--- src/rtl/fp_sched_pkg.sv ---
// Shared types for the FP add/sub issue scheduler: the R4 operand bundle,
// requester ids and the IEEE single unpack used on the FADD/FSUB path.
package fp_sched_pkg;

    localparam int FP_FLAGS_W = 5;

    typedef struct packed {
        logic [7:0]  exp;
        logic [46:0] mant;
        logic        sign;
        logic        is_nan;
        logic        is_zero;
    } fp_r4_num_t;

    typedef struct packed {
        fp_r4_num_t  num1;
        logic [31:0] num2;
        logic        add_sub;
        logic [2:0]  rm;
    } fp_r4_op_t;

    typedef enum logic {
        SRC_FMA = 1'b0,
        SRC_ADD = 1'b1
    } src_e;

    // Zero detection is left to the datapath, so is_zero is never asserted here.
    function automatic fp_r4_op_t unpack_ieee(input logic [31:0] n1,
                                              input logic [31:0] n2,
                                              input logic        sub,
                                              input logic [2:0]  rm);
        fp_r4_op_t op;
        op.num1.exp     = n1[30:23];
        op.num1.mant    = {n1[22:0], 24'b0};
        op.num1.sign    = n1[31];
        op.num1.is_nan  = (n1[30:23] == 8'hFF) && (n1[22:0] != 23'd0);
        op.num1.is_zero = 1'b0;
        op.num2         = n2;
        op.add_sub      = sub;
        op.rm           = rm;
        return op;
    endfunction

endpackage

--- src/rtl/fp_sched_tracker.sv ---
// LAT-deep {valid, src, tag} shift register that follows operations through
// the datapath; it advances only while the datapath is enabled.
module fp_sched_tracker
    import fp_sched_pkg::*;
#(
    parameter int LAT  = 3,
    parameter int ID_W = 5
) (
    input  logic            clk,
    input  logic            reset,
    input  logic            en,
    input  logic            flush,
    input  logic            in_valid,
    input  src_e            in_src,
    input  logic [ID_W-1:0] in_tag,
    output logic            out_valid,
    output src_e            out_src,
    output logic [ID_W-1:0] out_tag,
    output logic            busy
);

    logic [LAT-1:0]           valid_q, valid_d;
    logic [LAT-1:0]           src_q, src_d;
    logic [LAT-1:0][ID_W-1:0] tag_q, tag_d;

    always_comb begin
        // NOTE: every target gets a default first so no path leaves a latch.
        valid_d = valid_q;
        src_d   = src_q;
        tag_d   = tag_q;
        if (en) begin
            valid_d[0] = in_valid;
            src_d[0]   = in_src;
            tag_d[0]   = in_tag;
            for (int i = 1; i < LAT; i++) begin
                valid_d[i] = valid_q[i-1];
                src_d[i]   = src_q[i-1];
                tag_d[i]   = tag_q[i-1];
            end
        end
        // A flush kills in-flight work even while the pipe is stalled.
        if (flush) valid_d = '0;
    end

    // NOTE: non-blocking assignments keep every stage sampling the old value.
    always_ff @(posedge clk) begin
        if (reset) valid_q <= '0;
        else       valid_q <= valid_d;
    end

    // NOTE: payload needs no reset; it is meaningless while its valid bit is low.
    always_ff @(posedge clk) begin
        src_q <= src_d;
        tag_q <= tag_d;
    end

    assign out_valid = valid_q[LAT-1];
    assign out_src   = src_e'(src_q[LAT-1]);
    assign out_tag   = tag_q[LAT-1];
    assign busy      = |valid_q;

endmodule

--- src/rtl/fp_addsub_sched.sv ---
// Issue scheduler for the shared FP add/sub datapath: arbitrates FMA addend (A)
// against FADD/FSUB (B). Define FP_SCHED_FMA_PRIO_EN for fixed A-over-B priority.
module fp_addsub_sched
    import fp_sched_pkg::*;
#(
    parameter int LAT  = 3,
    parameter int ID_W = 5
) (
    input  logic                  clk,
    input  logic                  reset,
    input  logic                  flush,
    input  logic                  a_valid,
    output logic                  a_ready,
    input  fp_r4_op_t             a_op,
    input  logic [ID_W-1:0]       a_tag,
    input  logic                  b_valid,
    output logic                  b_ready,
    input  logic [31:0]           b_num1,
    input  logic [31:0]           b_num2,
    input  logic                  b_add_sub,
    input  logic [2:0]            b_rm,
    input  logic [ID_W-1:0]       b_tag,
    output logic                  dp_en,
    output logic                  dp_valid,
    output fp_r4_op_t             dp_op,
    input  logic [31:0]           dp_res,
    input  logic [FP_FLAGS_W-1:0] dp_flags,
    output logic                  res_valid,
    input  logic                  res_ready,
    output logic                  res_src,
    output logic [ID_W-1:0]       res_tag,
    output logic [31:0]           res_data,
    output logic [FP_FLAGS_W-1:0] res_flags,
    output logic                  busy
);

    logic            grant_a, grant_b, issue;
    src_e            grant_src, trk_src;
    logic [ID_W-1:0] issue_tag;

    // A pending result that cannot leave freezes the whole pipe, bubbles included.
    assign dp_en = !(res_valid && !res_ready);

`ifdef FP_SCHED_FMA_PRIO_EN
    always_comb begin
        grant_a = a_valid;
        grant_b = b_valid && !a_valid;
    end
`else
    src_e last_grant_q, last_grant_d;

    always_comb begin
        grant_a = a_valid;
        grant_b = b_valid;
        if (a_valid && b_valid) begin
            grant_a = (last_grant_q == SRC_ADD);
            grant_b = (last_grant_q == SRC_FMA);
        end
    end

    always_comb begin
        last_grant_d = last_grant_q;
        if (issue) last_grant_d = grant_src;
    end

    // Starting from B means the first tie after reset goes to A.
    always_ff @(posedge clk) begin
        if (reset) last_grant_q <= SRC_ADD;
        else       last_grant_q <= last_grant_d;
    end
`endif

    assign a_ready   = dp_en && !flush && grant_a;
    assign b_ready   = dp_en && !flush && grant_b;
    assign issue     = (a_valid && a_ready) || (b_valid && b_ready);
    assign dp_valid  = issue;
    assign grant_src = grant_b ? SRC_ADD : SRC_FMA;
    assign issue_tag = grant_b ? b_tag : a_tag;

    always_comb begin
        dp_op = a_op;
        if (grant_b) dp_op = unpack_ieee(b_num1, b_num2, b_add_sub, b_rm);
    end

    fp_sched_tracker #(
        .LAT  (LAT),
        .ID_W (ID_W)
    ) u_tracker (
        .clk       (clk),
        .reset     (reset),
        .en        (dp_en),
        .flush     (flush),
        .in_valid  (issue),
        .in_src    (grant_src),
        .in_tag    (issue_tag),
        .out_valid (res_valid),
        .out_src   (trk_src),
        .out_tag   (res_tag),
        .busy      (busy)
    );

    assign res_src   = trk_src;
    assign res_data  = dp_res;
    assign res_flags = dp_flags;

endmodule

--- config.mk ---
export PLATFORM = asap7
export DESIGN_NAME = fp_addsub_sched
export DESIGN_NICKNAME = d
export VERILOG_FILES = /design/src/rtl/fp_sched_pkg.sv /design/src/rtl/fp_sched_tracker.sv /design/src/rtl/fp_addsub_sched.sv
export SDC_FILE = /design/constraint.sdc
export NUM_CORES = 1
export LEC_CHECK = 0
export BUFFER_PORTS_ARGS = -buffer_cell BUFx2_ASAP7_75t_R
export CAP_MARGIN = 20
export CORE_AREA = 1 1 11.3 11.5
export CORNER = BC
export CTS_CLUSTER_DIAMETER = 8
export CTS_CLUSTER_SIZE = 28
export DETAILED_ROUTE_END_ITERATION = 8
export DIE_AREA = 0 0 12.3 12.5
export PLACE_DENSITY = 0.79
export SYNTH_ARGS = -nofsm -noshare
export SYNTH_HDL_FRONTEND = slang
export SYNTH_HIERARCHICAL = 1
export SYNTH_MINIMUM_KEEP_SIZE = 0
export SYNTH_SLANG_ARGS = --single-unit
--- constraint.sdc ---
# times in ps, capacitances in fF
create_clock -name clk -period 280 [get_ports clk]
set_clock_uncertainty 20 [all_clocks]
set_input_delay 0 -clock clk [delete_from_list [all_inputs] [get_ports clk]]
set_output_delay 0 -clock clk [all_outputs]
set_load 3 [all_outputs]
# After elaboration in Yosys (flattened, before gate mapping)
# Index checks and enable logic that the tools add are counted.
# totals
regBits	22
word_cells	28
out_inout_bits	143
inputBits	215
# op_classes
eq_ne	1
bitwise	1
n_reduce_logical	15
muxes	5
# op_table
op	n
$mux 94	1
$reduce_bool 23->1	1
$eq 8x8->1 const B	1
$logic_and 1x1->1	8
$mux 5	1
$logic_not 1->1	3
$mux 1	3
$reduce_or 3->1	1
$reduce_or 2->1	1
$logic_or 1x1->1	1
$not 1->1	1

# Logic depth before layout (Yosys ltp)
# depth
ltp_word	7
ltp_mapped	7
mapped_depth_nobuf	6

# Hierarchy
# The synthesis kept the hierarchy.
# modules_own_cells
module	seq_area_each_um2	n_inst	cells_per_inst	area_each_um2
fp_addsub_sched	0.292	1	250	21.666
fp_sched_tracker	6.124	1	91	12.101

# Least setup slack after synthesis
# OpenSTA, ideal clock, no wires.
# synth_path
path_type	register to register
startpoint	register last_grant_q
endpoint	register u_tracker/tag_q[0] in the netlist's numbering
slack_ps	99.3
setup_ps	7.7
stages_incl_launch_ff	7
path_buffers	1
t_arrival_ps	153.0
synth_period_minus_slack_ps	180.7
required_time_ps	252.3
path_cell_list	DFFHQNx1 OAI21x1 INVx2 BUFx2 AND2x2 AO21x1 AO21x1
# synth_via
elab_chain_len	3
# synth_rtl
item	line	text
from (decl)	fp_addsub_sched.sv:50	src_e last_grant_q, last_grant_d;
from (signal assigned)	fp_addsub_sched.sv:69	else last_grant_q <= last_grant_d;
$not 1->1	fp_addsub_sched.sv:57	grant_b = (last_grant_q == SRC_FMA);
$mux 1	fp_addsub_sched.sv:55	if (a_valid && b_valid) begin
named net grant_b	fp_addsub_sched.sv:37	logic grant_a, grant_b, issue;
$mux 5	fp_addsub_sched.sv:78	assign issue_tag = grant_b ? b_tag : a_tag;
named net issue_tag[0]	fp_addsub_sched.sv:39	logic [ID_W-1:0] issue_tag;
to (signal assigned)	fp_sched_tracker.sv:54	tag_q <= tag_d;
to (decl)	fp_sched_tracker.sv:24	logic [LAT-1:0][ID_W-1:0] tag_q, tag_d;
# The timed path passes the listed nets, and every way through them passes these cells.
# A chain may end at the register's enable or synchronous reset.

==> results.cfg <==
[status]
outcome = complete, no violations

[clocking]
cts_tree = done
path_clk_slew_ps = 26
htreeDepth = 1
postCtsSetupBuffers = 0
clockBufferDepth = 2
cts_buffers = 3
clock_tree.root_cell = BUFx2
insertion_delay_ps = 34
clkSinkCount = 22

[detailed_routing]
drc = 0
wl_m3_um = 590
routed_wirelength_um = 1500
first_iter_violations = 52
wl_m4_um = 306
wl_per_cell_um = 2.01
wl_m2_um = 400
vias_per_cell = 5.98
dr.pass1.iters = 4
vias = 4473
final_antenna_net_count = 0

[synth]
netlist_instances = 341
synthAdderAreaFrac_pct = 0
synth-async-reset-ratio_pct = 0
synth.distinct_cells = 23
synth.net_count = 556
synth_comb_area_leader = simple AND/OR/NAND/NOR gates
yosys_most_used_dff = DFFHQNx1
synth_xor_area_share_pct = 0
syn_area_per_cell_sq_um = 0.0990
yosysWarnings = 33
ys_seq_area_share_pct = 19.0
synthesis.area_sq_um = 33.8
yosys.area_share.simple_pct = 36.1
synth_seq_cells = 22
synth_compound_area_share_pct = 26.8

[floorplan]
core_region_area_sq_um = 105
dieArea_sq_um = 154
num_rows = 38
die_w_um = 12.3
initial_core_util_pct = 32.1
die_h_um = 12.5
io_pins = 358

[sta]
fmax_ghz = 3.72
hold_viol = 0
relSlewSlack_pct = 45.2
whs_ps = 5.46
period_minus_slack_ps = 268
final.setup.tns_ps = 0
rsz0062_at_grt = no
setup_violations = 0
worst_pin_slew_ps = 175
slew_violations = 0
fin_crit_sh_pct = 95.9
setup_ws_ps = 11.5

[global_route]
track_usage_pct = 11.1
gr-total-overflow = 0
grt_max_degree = 100
grt_first_pass_wirelength_um = 2200
grt_pass1_vias = 4685

[worst_setup_path]
endpoint_kind = primary output
reg2reg_from = u_tracker/valid_q[2]$_SDFFE_PP0P_
crit_cells = 6
crit_slowest_cell = DFFHQNx1
endpoint = dp_op[19]
r2r-end = u_tracker/tag_q[2]$_DFFE_PP_
startpoint_type = flip-flop
critPathKind = flip-flop to primary output
crit_start = last_grant_q$_SDFFE_PP1P_
worstPathMaxFanout = 48
path_delay_family = buffers and inverters
rr_worst_depth = 6
rrSetupSlack_ps = 67
cp_cell_sequence = OAI21x1 -> INVx3 -> BUFx6f -> AND2x2 -> AO21x1 -> BUFx2
critPathArrivalTime_ps = 248
path_buf_inv = 3
cp_slowest_stage_delay_ps = 50
required_ps = 260

[placement]
dpl_cell_area_sq_um = 51.7
port_buffers = 283
gp_congestion = 0.618
place_ws_ps = 58.8
dp_cells = 638
place_hpwl_um = 1130

[finish]
fillers = 539
nets = 889
areaGrowthSynthToFinish_pct = 76.9
final_area_sq_um = 59.7
layout_commonest_cell = BUFx2
layout_common_cells = BUFx2, AND2x2, AO21x1, DFFHQNx1, INVx1
antenna_cells = 0
regArea_sq_um = 6.42
drive_gt1_share_pct = 76.5
stdcell_count = 748
multi_input_comb_area_sq_um = 21.2

[power]
power.density_mw_per_mm2 = 8430
p_leak_nw = 37.5
ir_drop_mv = 3.57

[min_path]
hp-class = primary input to primary output

[flow_run]
cap_violations = 0
==> synthesized netlist by cell type (2+ instances only) <==
master    count  area (sq um)
OR3x1         2         0.175
AND4x1        2         0.204
DFFHQNx1     22          6.42
BUFx2        56          4.08
NAND2x1      15          1.31
INVx1        17         0.744
NOR2x1        8         0.700
OR5x1         2         0.233
OA211x2       2         0.233
BUFx6f        2         0.292
OA21x2       14          1.43
AOI21x1       2         0.233
BUFx4f        5         0.583
OR4x1         4         0.408
AND3x1        3         0.262
AO21x1       79          6.91
AND2x2      100          8.75
==> how the worst min path moves through the flow <==
| stage | endpoint | cells past startpoint | start |
|---|---|---|---|
| 6_report | res_flags[4] | 2 | dp_flags[4] |
| 4_1_cts | u_tracker/tag_q[2]$_DFFE_PP_ | 6 | b_tag[2] |
| 3_5_place_dp | res_data[11] | 0 | dp_res[11] |
| 2_1_floorplan | last_grant_q$_SDFFE_PP1P_ | 1 | reset |
| 3_3_place_gp | res_data[11] | 0 | dp_res[11] |
| 5_1_grt | u_tracker/tag_q[3]$_DFFE_PP_ | 6 | b_tag[3] |
==> layer usage <==
layer	share of wire [%]	vias up	global-route usage, %
M7	0	-	0
M1	-	1727	-
M5	14	2	7.48
M6	0	0	0
M4	20	225	9.45
M2	27	2022	18.4
M3	39	497	20.1
==> flip-flops by register name, indices dropped and copies added, names as in the netlist <==
name               count
last_grant_q           1
u_tracker/out_tag      5
u_tracker/src_q        3
u_tracker/tag_q       10
u_tracker/valid_q      3
==> through the flow <==
stage / util (%) / power [mW]
CTS: 56.6 / 0.502
detailed placement: 49.1 / 0.410
floorplan: - / 0.317
global placement: 49.1 / 0.408
global route: 56.7 / 0.519
finish: 56.7 / 0.504
==> repair_timing <==
item | 4_1_cts | 5_1_grt
endpoints found under the setup margin | 0 | 4
hold buffers | 106 | 1
endpoints found under the hold margin | 47 | 1
gates resized for setup | 0 | 1
==> where the power goes <==
part           switching (mW)  leakage, nW  internal [mW]
Combinational           0.144         34.0          0.176
Sequential            0.00680         3.39          0.128
Clock                  0.0343        0.130         0.0147
==> layout make-up <==
| class | count | area share, % |
|---|---|---|
| Clock buffer | 3 | 0.366 |
| Multi-Input combinational cell | 236 | 35.6 |
| Sequential cell | 22 | 10.7 |
| Tap cell | 76 | 3.71 |
| Timing Repair Buffer | 393 | 48.2 |
| Inverter | 18 | 1.37 |
==> cells by family after synthesis <==
group	count (synthesis)
buffers and inverters	83
DFF	22
AOI/OAI and AO/OA	99
and+or+nand+nor	137
==> worst reg2reg max path, stage delays in order, from the launching register on <==
cell and delay (ps):
DFFHQNx1 42, INVx1 16, NAND2x1 32, BUFx3 46
NOR2x1 27, AO21x1 18, BUFx2 13
(Power assumes the default switching activity.)
